## src/rtl/cpu_pkg.sv

```systemverilog
// cpu_pkg: shared types for the 16-bit CPU front end.
//   CPU_ADDR_W / CPU_DATA_W : default instruction address / word widths
//   fetch_state_e           : instruction fetch FSM states
//   fetch_entry_t           : one fetch buffer entry {addr, data}
package cpu_pkg;

  localparam int CPU_ADDR_W = 16;
  localparam int CPU_DATA_W = 16;

  typedef enum logic [1:0] {
    IDLE = 2'd0,
    REQ  = 2'd1,
    DROP = 2'd2
  } fetch_state_e;

  typedef struct packed {
    logic [CPU_ADDR_W-1:0] addr;
    logic [CPU_DATA_W-1:0] data;
  } fetch_entry_t;

endpackage

```

## src/rtl/fetch_buffer.sv

```systemverilog
// fetch_buffer: small FIFO of fetched instructions (depth 1 or 2).
// Entry 0 is always the head; a pop shifts the remaining entries down.
// Ports:
//   clk, rst_n : clock, synchronous active-low reset
//   clear_i    : drop all entries (wins over push/pop)
//   push_i     : write din_i at the tail
//   pop_i      : remove the head entry
//   din_i      : entry to push
//   dout_o     : head entry
//   count_o    : number of valid entries
//   full_o     : count_o == DEPTH
//   empty_o    : count_o == 0
module fetch_buffer
  import cpu_pkg::*;
#(
  parameter int DEPTH = 2,
  parameter int CNT_W = $clog2(DEPTH + 1)
) (
  input  logic             clk,
  input  logic             rst_n,
  input  logic             clear_i,
  input  logic             push_i,
  input  logic             pop_i,
  input  fetch_entry_t     din_i,
  output fetch_entry_t     dout_o,
  output logic [CNT_W-1:0] count_o,
  output logic             full_o,
  output logic             empty_o
);

  fetch_entry_t     q_q [DEPTH];
  fetch_entry_t     q_d [DEPTH];
  logic [CNT_W-1:0] cnt_q, cnt_d;
  logic             do_push, do_pop;

  assign empty_o = (cnt_q == '0);
  assign full_o  = (cnt_q == CNT_W'(DEPTH));
  assign count_o = cnt_q;
  assign dout_o  = q_q[0];

  // Over/underflow protection; a push into a full buffer is allowed only
  // when the head leaves in the same cycle.
  assign do_pop  = pop_i && !empty_o;
  assign do_push = push_i && (!full_o || do_pop);

  always_comb begin
    q_d   = q_q;
    cnt_d = cnt_q;
    if (clear_i) begin
      cnt_d = '0;
    end else begin
      if (do_pop) begin
        for (int i = 1; i < DEPTH; i++) q_d[i-1] = q_q[i];
        cnt_d = cnt_d - CNT_W'(1);
      end
      // Tail index is taken after the pop so push+pop lands in the right slot.
      if (do_push) begin
        for (int i = 0; i < DEPTH; i++)
          if (CNT_W'(i) == cnt_d) q_d[i] = din_i;
        cnt_d = cnt_d + CNT_W'(1);
      end
    end
  end

  always_ff @(posedge clk) begin
    if (!rst_n) begin
      cnt_q <= '0;
      for (int i = 0; i < DEPTH; i++) q_q[i] <= '0;
    end else begin
      cnt_q <= cnt_d;
      q_q   <= q_d;
    end
  end

endmodule

```

## src/rtl/instruction_fetch.sv

```systemverilog
// instruction_fetch: single-outstanding instruction fetch unit.
// Reads from instruction memory at the PC, buffers returned words for the
// decoder and pulses pc_adv for every accepted fetch. flush discards the
// buffer and any in-flight read.
// Build option: FETCH_PREFETCH_EN defined -> 2-entry buffer, chained
// requests (one instruction per cycle); undefined -> 1-entry buffer.
// Ports:
//   clk, rst_n          : clock, synchronous active-low reset
//   pc                  : address of the next fetch
//   pc_adv              : one-cycle pulse, program counter increments
//   flush               : drop buffered/in-flight words (pc already redirected)
//   mem_req, mem_addr   : read request, address stable while mem_req high
//   mem_ack, mem_rdata  : read completion and returned word
//   instr, instr_addr   : head-of-buffer instruction and its address
//   instr_valid         : head entry valid
//   instr_ready         : decoder accepts head entry
module instruction_fetch
  import cpu_pkg::*;
#(
  parameter int ADDR_W = CPU_ADDR_W,
  parameter int DATA_W = CPU_DATA_W
) (
  input  logic              clk,
  input  logic              rst_n,
  input  logic [ADDR_W-1:0] pc,
  output logic              pc_adv,
  input  logic              flush,
  output logic              mem_req,
  output logic [ADDR_W-1:0] mem_addr,
  input  logic              mem_ack,
  input  logic [DATA_W-1:0] mem_rdata,
  output logic [DATA_W-1:0] instr,
  output logic [ADDR_W-1:0] instr_addr,
  output logic              instr_valid,
  input  logic              instr_ready
);

`ifdef FETCH_PREFETCH_EN
  localparam int DEPTH = 2;
`else
  localparam int DEPTH = 1;
`endif
  localparam int CNT_W = $clog2(DEPTH + 1);

  fetch_state_e      state_q;
  logic              mem_req_q;
  logic [ADDR_W-1:0] mem_addr_q;

  fetch_entry_t      buf_din, buf_dout;
  logic [CNT_W-1:0]  buf_cnt;
  logic              buf_full, buf_empty;
  logic              push, pop, space_ok;

  // flush outranks both the decoder pop and the memory push.
  assign pop  = !buf_empty && instr_ready && !flush;
  assign push = (state_q == REQ) && mem_ack && !flush && (!buf_full || pop);

  // Free slot left after this cycle's push/pop (push is 0 outside REQ).
  assign space_ok = (int'(buf_cnt) + int'(push) - int'(pop)) < DEPTH;

  assign buf_din.addr = mem_addr_q;
  assign buf_din.data = mem_rdata;

  fetch_buffer #(
    .DEPTH (DEPTH)
  ) u_buf (
    .clk     (clk),
    .rst_n   (rst_n),
    .clear_i (flush),
    .push_i  (push),
    .pop_i   (pop),
    .din_i   (buf_din),
    .dout_o  (buf_dout),
    .count_o (buf_cnt),
    .full_o  (buf_full),
    .empty_o (buf_empty)
  );

  always_ff @(posedge clk) begin
    if (!rst_n) begin
      state_q    <= IDLE;
      mem_req_q  <= 1'b0;
      mem_addr_q <= '0;
    end else begin
      case (state_q)
        IDLE: begin
          if (!flush && space_ok) begin
            state_q    <= REQ;
            mem_req_q  <= 1'b1;
            mem_addr_q <= pc;
          end
        end
        REQ: begin
          if (flush) begin
            // Acked data this cycle is simply not pushed; otherwise the
            // outstanding read must still be drained in DROP.
            if (mem_ack) begin
              state_q   <= IDLE;
              mem_req_q <= 1'b0;
            end else begin
              state_q   <= DROP;
            end
          end else if (mem_ack) begin
            if (space_ok) begin
              // pc increments on this edge, so the next address is pc+1.
              mem_addr_q <= pc + ADDR_W'(1);
            end else begin
              state_q   <= IDLE;
              mem_req_q <= 1'b0;
            end
          end
        end
        DROP: begin
          if (mem_ack) begin
            state_q   <= IDLE;
            mem_req_q <= 1'b0;
          end
        end
        default: begin
          state_q   <= IDLE;
          mem_req_q <= 1'b0;
        end
      endcase
    end
  end

  assign pc_adv      = push;
  assign mem_req     = mem_req_q;
  assign mem_addr    = mem_addr_q;
  assign instr       = buf_dout.data;
  assign instr_addr  = buf_dout.addr;
  assign instr_valid = !buf_empty;

endmodule

```

## config.mk

```make
export PLATFORM = ihp-sg13g2
export DESIGN_NAME = instruction_fetch
export DESIGN_NICKNAME = d
export VERILOG_FILES = /design/src/rtl/cpu_pkg.sv /design/src/rtl/fetch_buffer.sv /design/src/rtl/instruction_fetch.sv
export SDC_FILE = /design/constraint.sdc
export NUM_CORES = 1
export LEC_CHECK = 0
export ABC_AREA = 1
export BUFFER_PORTS_ARGS = -buffer_cell sg13g2_buf_2
export CAP_MARGIN = 20
export CORE_MARGIN = 20
export CORE_UTILIZATION = 30
export DETAILED_ROUTE_END_ITERATION = 8
export PLACE_DENSITY_LB_ADDON = 0.15
export SYNTH_ARGS = -nofsm -noshare
export SYNTH_HDL_FRONTEND = slang
export SYNTH_SLANG_ARGS = --single-unit
```

## constraint.sdc

```tcl
create_clock -name clk -period 1.8 [get_ports clk]
set_input_delay 0.18 -clock clk [delete_from_list [all_inputs] [get_ports clk]]
set_output_delay 0.18 -clock clk [all_outputs]
set_load 0.01 [all_outputs]
```

==> results of run 1 <==
cells by family (layout without fill, tap and decap cells):
family / after synthesis / in the layout / share of synthesized area
xor gates and xnor gates: 10 / 10 / 0.0334
other: 1 / 52 / 0.00167
DFF: 52 / 52 / 0.587
AOI/OAI and AO/OA: 103 / 103 / 0.216
buffers and inverters: 68 / 180 / 0.0928
and+or+nand+nor: 32 / 32 / 0.0690
worst register-to-register path: cells and delay by family (launching register included):
kind                   cells  stage delay [ps]
buffers and inverters      1               30
AOI/OAI and AO/OA          1               50
and+or+nand+nor            8             1250
DFF                        1              210
flip-flops by register name (all words and copies together) (netlist names):
name and count:
mem_req 1, mem_addr 16, state_q 2, u_buf.count_o 1, u_buf.dout_o 32
per-layer routing:
layer / GRT usage / share of wire
Metal2: 0.121 / 0.55
Metal3: 0.0799 / 0.45
Metal4: 0 / 0.0023
Metal5: 0 / 0
final timing paths:
check / from / end / slack (ps) / cells past startpoint
setup / recovery: state_q[1] / mem_addr[14] / 140 / 10
setup reg to reg: state_q[1] / mem_addr[14] / 140 / 10
hold / removal: flush / u_buf.count_o / 100 / 2
hold reg to reg: u_buf.dout_o[11] / u_buf.dout_o[11] / 290 / 2
power by group:
part,switching [mW],total [mW],internal (mW)
logic,0.123,0.215,0.0914
registers,0.0264,1.66,1.64
clock network,0.250,0.442,0.191
total,0.400,2.32,1.92
area by class of cell:
cell class              count  share of cell area
clock buffers               9              0.0227
tie cells                  52              0.0656
clock inverters             4             0.00378
inverters                  51              0.0486
multi-input cells         145               0.241
repair buffers            116               0.175
flip-flops and latches     52               0.443
through the flow:
stage | util | instances
global route | 0.409 | 429
finish | 0.409 | 429
CTS | 0.408 | 427
detailed placement | 0.397 | 414
global placement | 0.397 | 414
floorplan | - | 317
timing repair:
action | 4_1_cts | 5_1_grt
setup buffers | 0 | 2
resized for setup | 0 | 1
hold buffers | 0 | 0
endpoints found under the setup margin | 0 | 1
synth_stat cells:
master,instances
tiehi,1
inv_2,1
xnor2_1,10
nor3_2,3
a21oi_1,50
inv_1,50
dfrbpq_1,52
nor3_1,3
nand2_1,8
nand3_1,4
o21ai_1,52
nor2b_1,4
buf_1,17
nand2b_1,2
nand4_1,2
nand3b_1,1
nand2_2,1
nor2_1,4
a21oi_2,1
placed cells by master (no fill, tap or decap):
cell      synthesis  final
buf_2             0     88
inv_1            50     54
o21ai_1          52     52
dfrbpq_1         52     52
tiehi             1     52
a21oi_1          50     50
buf_1            17     27
xnor2_1          10     10
buf_4             0     10
nand2_1           8      8
nor2b_1           4      4
nand3_1           4      4
nor3_1            3      3
nor2_1            4      3
nor3_2            3      3
nand4_1           2      2
nand2b_1          2      2
nand3b_1          1      1
inv_2             1      1
nor2_2            0      1
nand2_2           1      1
a21oi_2           1      1
==> summary.json, run 1 <==
{
  "antenna-diode-count": 0,
  "dpl_cell_area_um2": 5580,
  "finalHoldViolations": 0,
  "postRouteAntennaNets": 0,
  "gp_routability_congestion": 0.507,
  "vdd_drop_max_mv": 2.83,
  "portBuffers": 87,
  "endpoint_kind": "register",
  "total_clock_buffers_created_by_cts": 9,
  "library_cells_used_by_synthesis": 19,
  "worst-slew-pin-transition_ps": 347,
  "tritoncts_clock_tree": "built",
  "synth_top_cell_by_area": "dfrbpq_1",
  "crit_path_buffers_inverters": 1,
  "crit_path_max_fanout": 4,
  "area_growth_from_synthesis_to_final_layout_pct": 32.5,
  "final_critical_path_setup_slack_ps": 142,
  "die_height_um": 160,
  "via_count_of_the_first_global_routing_pass": 2218,
  "arrival_ps": 1770,
  "timing.slew.headroom": 0.862,
  "initial_core_util": 0.309,
  "layout-drive-gt1-share": 0.245,
  "filler_cell_count": 927,
  "hold_slack_ps": 98.4,
  "dpl.hpwl_mm": 7.40,
  "setup-tns-final_ps": 0,
  "required_ps": 1920,
  "timing.final.crit_share": 0.921,
  "placement_rows": 31,
  "metal2_length_mm": 4.90,
  "worst_path_max_delay_cell": "nand4_1",
  "clk_root_buffer_cell": "buf_4",
  "rsz0062_at_grt": "true",
  "worst_skew_pair.late_latency_ps": 230,
  "place_worst_setup_slack_ps": 136,
  "total_number_of_vias": 2064,
  "critPathTopFamily": "simple AND/OR/NAND/NOR gates",
  "total_power_mw": 2.32,
  "numClockSinks": 52,
  "drt-wirelength-per-cell_um": 20.9,
  "critPathMostFrequentCell": "nor3_2",
  "pwr_density_cell_nw_per_um2": 403,
  "path_cells": "inv_2 -> nand3_1 -> nor3_2 -> nand4_1 -> nor3_2 -> nand4_1 -> nor3_2 -> nand3_1 -> nand2_2 -> a21oi_2",
  "slew_violations": 0,
  "netlist_top_cells_area": "dfrbpq_1, o21ai_1, a21oi_1",
  "globalRouteOverflowTotal": 0,
  "wl_metal3_mm": 4.04,
  "ff_latch_area_um2": 2550,
  "antenna_found_initial": 0,
  "synth.avg_cell_area_um2": 16.3,
  "fin_worst_skew_ps": 5.59,
  "grt_start_max_net_pins": 9,
  "max_freq_mhz": 603,
  "die_area_um2": 25700,
  "final_period_minus_worst_setup_slack_ps": 1660,
  "synth.yosys.seq_area_share": 0.587,
  "syn_area_um2": 4340,
  "postSynthRegisterBits": 52,
  "hold_path.class": "primary input to register",
  "clk_path_buf_depth": 2,
  "timing_worst_setup_path_type": "register to register",
  "finalWirelength_mm": 8.96,
  "crit_path_start_kind": "register",
  "drc": 0,
  "p_leak_nw": 535,
  "die_x_um": 160,
  "path_clk_slew_ps": 50,
  "nNetsFinal": 464,
  "cp_peak_stage_delay_ps": 260,
  "post-synth-top-area-fraction": 0.587,
  "drt-pass1-iter-count": 4,
  "max-cap-violations": 0,
  "max_fanout_violation_count": 0,
  "htree_levels": 3,
  "finalInstanceArea_um2": 5750,
  "yosysWarningCount": 1,
  "floorplan.io_pins": 88,
  "final-setup-viol-count": 0,
  "multi_input_area_um2": 1390,
  "outcome": "complete, no violations",
  "drtIter0Drc": 51,
  "vias_per_cell": 4.81,
  "floorplan.core_area_um2": 14100,
  "wl_metal4_um": 21,
  "floorplan.tapcells": 0,
  "global_route.usage.total": 0.0489,
  "postSynthCellCount": 266,
  "grt_first_pass_wirelength_mm": 14.1
}
Note: power is estimated with default switching activity, not from simulation.
==> inputs of run 2 (changes only) <==
--- a/config.mk
+++ b/config.mk
@@ -14,4 +14,5 @@
 export PLACE_DENSITY_LB_ADDON = 0.15
 export SYNTH_ARGS = -nofsm -noshare
 export SYNTH_HDL_FRONTEND = slang
+export SYNTH_HIERARCHICAL = 1
 export SYNTH_SLANG_ARGS = --single-unit
==> run 2 against run 1 <==
Wire length increased by 22%; non-clock buffer count rose by 4; final cell count rose by 19%; largest cell class unchanged; design area is 12% higher; highest routed layer unchanged; utilization down 0.93 points; via count up 20%; critical path depth increased by 2; die area increased by 11%; hold slack better by 8.9 ps; clock skew down 0.79 ps; global-route usage increased by 0.52 points.
==> summary.json, run 2 <==
{
  "place_inst": 495,
  "layout.cells.most_common": "buf_2",
  "drc": 0,
  "final_util": 0.400,
  "max-cap-violations": 0,
  "nNetsFinal": 544,
  "final_period_minus_worst_setup_slack_ps": 1640,
  "postCtsResizedCells": 0,
  "yosysMostFrequentCell": "dfrbpq_1",
  "vias_per_cell": 4.85,
  "power.internal_mw": 1.96,
  "hold_path.class": "primary input to register",
  "numClockSinks": 52,
  "netlist_top_cells_area": "dfrbpq_1, nand3_1, nor2b_1",
  "floorplan.core_area_um2": 16000,
  "slew_violations": 0,
  "die_x_um": 169,
  "wl_metal3_mm": 5.27,
  "layout-drive-gt1-share": 0.206,
  "pwr-share-clk": 0.191,
  "drt-wirelength-per-cell_um": 21.5,
  "globalRouteOverflowTotal": 0,
  "power.combinational.fraction": 0.116,
  "max_freq_mhz": 608,
  "worst_skew_pair.late_latency_ps": 240,
  "syn_area_um2": 5010,
  "library_cells_used_by_synthesis": 23,
  "area_growth_from_synthesis_to_final_layout_pct": 28.1,
  "synth.avg_cell_area_um2": 14.6,
  "required_ps": 1930,
  "floorplan.io_pins": 88,
  "postSynthRegisterBits": 52,
  "postSynthCellCount": 344,
  "post-synth-top-area-fraction": 0.509,
  "dpl.hpwl_mm": 8.91,
  "htree_levels": 3,
  "arrival_ps": 1780,
  "fin_worst_skew_ps": 4.80,
  "outcome": "complete, no violations",
  "final_cell_mix": "buf_2, inv_1, dfrbpq_1, tiehi, nand2_1",
  "total_number_of_vias": 2469,
  "worst-slew-pin-transition_ps": 182,
  "portBuffers": 87,
  "final-instance-count-excl-fill": 509,
  "wl_metal4_um": 103,
  "die_height_um": 169,
  "finalWirelength_mm": 11.0,
  "crit_path_start_kind": "register",
  "postRouteAntennaNets": 0,
  "power_switching_share": 0.186,
  "yosysWarningCount": 4,
  "p_leak_nw": 616,
  "antenna_found_initial": 0,
  "synth.yosys.seq_area_share": 0.509,
  "filler_cell_count": 1084,
  "largest_register_ffs": 32,
  "p_sw_mw": 0.448,
  "pwr_density_cell_nw_per_um2": 375,
  "synthFlopType": "dfrbpq_1",
  "max_fanout_violation_count": 0,
  "register_to_register_setup_slack_ps": 160,
  "tritoncts_clock_tree": "built",
  "clk_root_buffer_cell": "buf_4",
  "final-setup-viol-count": 0,
  "crit_path_max_fanout": 4,
  "timing.final.crit_share": 0.914,
  "finalHoldViolations": 0,
  "seq_pwr_share": 0.694,
  "timing.slew.headroom": 0.927,
  "floorplan.tapcells": 0,
  "die_area_um2": 28600,
  "metal2_length_mm": 5.59,
  "grt_first_pass_wirelength_mm": 17.1,
  "gp_routability_congestion": 0.515,
  "endpoint_kind": "register",
  "synth_common_cells": "dfrbpq_1, inv_1, nand2_1",
  "timing_worst_setup_path_type": "register to register",
  "placement_rows": 33,
  "path_clk_slew_ps": 50,
  "drtIter0Drc": 72,
  "global_route.usage.total": 0.0541,
  "clk_path_buf_depth": 2,
  "cts_hold_buffers_added": 0,
  "initial_core_util": 0.312,
  "via_count_of_the_first_global_routing_pass": 2639,
  "vdd_drop_max_mv": 2.46,
  "antenna-diode-count": 0,
  "drt-pass1-iter-count": 4,
  "synth_top_cell_by_area": "dfrbpq_1",
  "grt_start_max_net_pins": 9,
  "total_clock_buffers_created_by_cts": 9
}
[run 2: final timing paths]
kind / startpoint / end / cells past startpoint
setup / recovery: state_q[1] / mem_addr[15] / 12
hold / removal: mem_ack / state_q[1] / 2
setup reg to reg: state_q[1] / mem_addr[15] / 12
hold reg to reg: mem_req / mem_req / 2
[run 2: cell families after synthesis]
family | Yosys count | synth area share
buffers and inverters | 67 | 0.0819
other | 2 | 0.00290
and+or+nand+nor | 170 | 0.298
xor gates and xnor gates | 12 | 0.0348
DFF | 52 | 0.509
AOI/OAI and AO/OA | 41 | 0.0742
[run 2: area by class of cell]
| class | instances | area [µm²] | area share |
|---|---|---|---|
| Multi-Input combinational cell | 223 | 2040 | 0.318 |
| Sequential cell | 52 | 2550 | 0.397 |
| Clock inverter | 4 | 21.8 | 0.00339 |
| Tie cell | 52 | 377 | 0.0588 |
| Inverter | 49 | 272 | 0.0424 |
| Clock buffer | 9 | 131 | 0.0204 |
| Timing Repair Buffer | 120 | 1030 | 0.160 |
[run 2: worst max-delay path, stage by stage (launching register included)]
cell and delay, ps:
dfrbpq_1 230, inv_4 30, nand3_1 120, nor2b_2 120
nand3_1 180, nor3_2 160, nand3_1 180, nor3_2 170
nand3_1 140, nand2_1 70, nand2_2 50, nor2b_2 50
nor2b_1 30
[run 2: power by group through the flow]
stage / Sequential, mW / Combinational [mW] / Clock, mW
3_5_place_dp: 1.69 / 0.282 / 0
2_1_floorplan: 1.70 / 0.147 / 0
6_report: 1.67 / 0.278 / 0.459
5_1_grt: 1.67 / 0.316 / 0.531
4_1_cts: 1.67 / 0.283 / 0.490
3_3_place_gp: 1.69 / 0.281 / 0
[run 2: layer usage]
layer   track usage  vias to the layer above  part of all wire
Metal1            -                     1386                 -
Metal2        0.127                     1069              0.51
Metal3       0.0931                       14              0.48
Metal4            0                        0            0.0094
Metal5            0                        -                 0
[run 2: timing repair]
item / 4_1_cts / 5_1_grt
endpoints found under the hold margin: 0 / 0
setup endpoints to repair: 0 / 1
setup buffers: 0 / 1
[run 2: through the flow]
step | TNS [ps] | cell area [µm²] | total power, mW | hold WS (ps) | worst slack, ps
floorplan | 0 | 5370 | 1.85 | 250 | 398
global placement | 0 | 6260 | 1.98 | 281 | 230
detailed placement | 0 | 6260 | 1.98 | 281 | 145
CTS | 0 | 6410 | 2.44 | 93.3 | 158
global route | -8.42 | 6420 | 2.52 | 85.7 | -8.42
finish | 0 | 6420 | 2.41 | 107 | 156
==> inputs of run 3 (changes only) <==
--- a/config.mk
+++ b/config.mk
@@ -8,7 +8,6 @@
 export ABC_AREA = 1
 export BUFFER_PORTS_ARGS = -buffer_cell sg13g2_buf_2
 export CAP_MARGIN = 20
-export CORE_MARGIN = 20
 export CORE_UTILIZATION = 30
 export DETAILED_ROUTE_END_ITERATION = 8
 export PLACE_DENSITY_LB_ADDON = 0.15
==> run 3 against run 2 <==
First-iteration DRC count rose by 57%; final cell count decreased by 0.79%; maximum frequency up 4.3%; critical path depth stayed put; sequential share of layout area is 0.14 points higher; via count is 1.5% lower.
==> summary.json, run 3 (same netlist as run 2, synthesis figures left out) <==
{
  "outcome": "complete, no violations",
  "floorplan.io_pins": 88,
  "cts_hold_buffers_added": 0,
  "worst-slew-pin-transition_ps": 179,
  "grt.metal3_usage": 0.0945,
  "worst_skew_pair.late_latency_ps": 240,
  "pwr_density_cell_nw_per_um2": 375,
  "gp_routability_congestion": 0.520,
  "path_clk_slew_ps": 50,
  "die_height_um": 164,
  "p_leak_nw": 619,
  "wl_metal4_um": 68,
  "metal2_length_mm": 5.53,
  "drtIter0Drc": 113,
  "dpl.hpwl_mm": 8.61,
  "drt-wirelength-per-cell_um": 21.2,
  "final-setup-viol-count": 0,
  "hold_path.class": "primary input to register",
  "groute.layer.metal4.usage": 0,
  "fin_worst_skew_ps": 6.34,
  "die_area_um2": 27000,
  "required_ps": 1920,
  "placement_rows": 33,
  "finalHoldViolations": 0,
  "most_utilized_layer_in_the_global_route_result": "Metal2",
  "timing.slew.headroom": 0.929,
  "largest_register_ffs": 32,
  "drt-pass1-iter-count": 4,
  "vdd_drop_max_mv": 19.8,
  "antenna_found_initial": 0,
  "antenna-diode-count": 0,
  "drc": 0,
  "total_power_mw": 2.40,
  "timing.final.crit_share": 0.876,
  "hold_slack_ps": 109,
  "cts_setup_buffers": 0,
  "max-cap-violations": 0,
  "grt_first_pass_wirelength_mm": 16.4,
  "nNetsFinal": 540,
  "rsz0062_at_grt": "false",
  "crit_path_max_fanout": 4,
  "global_route.usage.total": 0.0554,
  "layout-drive-gt1-share": 0.216,
  "timing_worst_setup_path_type": "register to register",
  "grt_start_max_net_pins": 9,
  "final_period_minus_worst_setup_slack_ps": 1580,
  "finalInstanceArea_um2": 6390,
  "via_count_of_the_first_global_routing_pass": 2579,
  "htree_levels": 3,
  "crit_path_start_kind": "register",
  "die_x_um": 164,
  "clk_path_buf_depth": 2,
  "hold-path-cell-count": 2,
  "portBuffers": 87,
  "clk_root_buffer_cell": "buf_4",
  "total_clock_buffers_created_by_cts": 9,
  "wl_metal3_mm": 5.10,
  "filler_cell_count": 1088,
  "r2r_cells": 12,
  "globalRoutemetal2Util": 0.131,
  "arrival_ps": 1700,
  "final_cell_mix": "buf_2, inv_1, dfrbpq_1, tiehi, nand2_1",
  "layout.cells.most_common": "buf_2",
  "vias_per_cell": 4.82,
  "slew_violations": 0,
  "total_number_of_vias": 2432,
  "tritoncts_clock_tree": "built",
  "max_fanout_violation_count": 0,
  "numClockSinks": 52,
  "globalRouteOverflowTotal": 0,
  "setup-tns-final_ps": 0,
  "area_growth_from_synthesis_to_final_layout_pct": 27.6,
  "floorplan.core_area_um2": 16000,
  "dpl_cell_area_um2": 6240,
  "postRouteAntennaNets": 0,
  "finalWirelength_mm": 10.7,
  "postCtsResizedCells": 0,
  "endpoint_kind": "register",
  "floorplan.tapcells": 0,
  "max_freq_mhz": 634,
  "initial_core_util": 0.312
}
## run 3: cell types whose count changed in the layout (fill, tap and decap cells not counted)
cell	delta
buf_2	+4
buf_1	-8
## run 3: layout make-up
| type | instances | area, µm² | area share |
|---|---|---|---|
| Clock buffer | 9 | 131 | 0.0204 |
| Timing Repair Buffer | 116 | 1010 | 0.157 |
| Clock inverter | 4 | 21.8 | 0.00341 |
| Inverter | 49 | 272 | 0.0426 |
| Multi-Input combinational cell | 223 | 2040 | 0.319 |
| Sequential cell | 52 | 2550 | 0.398 |
| Tie cell | 52 | 377 | 0.0590 |
## run 3: report_power, final
part	internal, mW	switching (mW)	total [mW]
sequential	1.64	0.0300	1.67
clock	0.191	0.255	0.446
combinational	0.127	0.151	0.278
total	1.96	0.435	2.40
## run 3: final timing paths
path / from / end / slack (ps)
worst max register to register: state_q[1] / mem_addr[15] / 220
worst min register to register: mem_req / mem_req / 290
worst min-delay path: mem_ack / state_q[1] / 110
worst max-delay path: state_q[1] / mem_addr[15] / 220
## run 3: per-layer routing
metal / part of all wire / up-vias
Metal1: - / 1377
Metal2: 0.52 / 1037
Metal3: 0.48 / 18
Metal4: 0.0064 / 0
Metal5: 0 / -
## run 3: critical path: stages (launching register included)
cell,delay (ps)
dfrbpq_1,220
inv_4,30
nand3_1,110
nor2b_2,120
nand3_1,180
nor3_2,140
nand3_1,170
nor3_2,160
nand3_1,130
nand2_1,70
nand2_2,50
nor2b_2,40
nor2b_1,30
## run 3: metrics by stage
step	setup WS [ps]	instances	util
4_1_cts	220	505	0.398
5_1_grt	43.4	505	0.398
3_3_place_gp	243	491	0.389
2_1_floorplan	398	394	-
3_5_place_dp	212	492	0.389
6_report	223	505	0.398
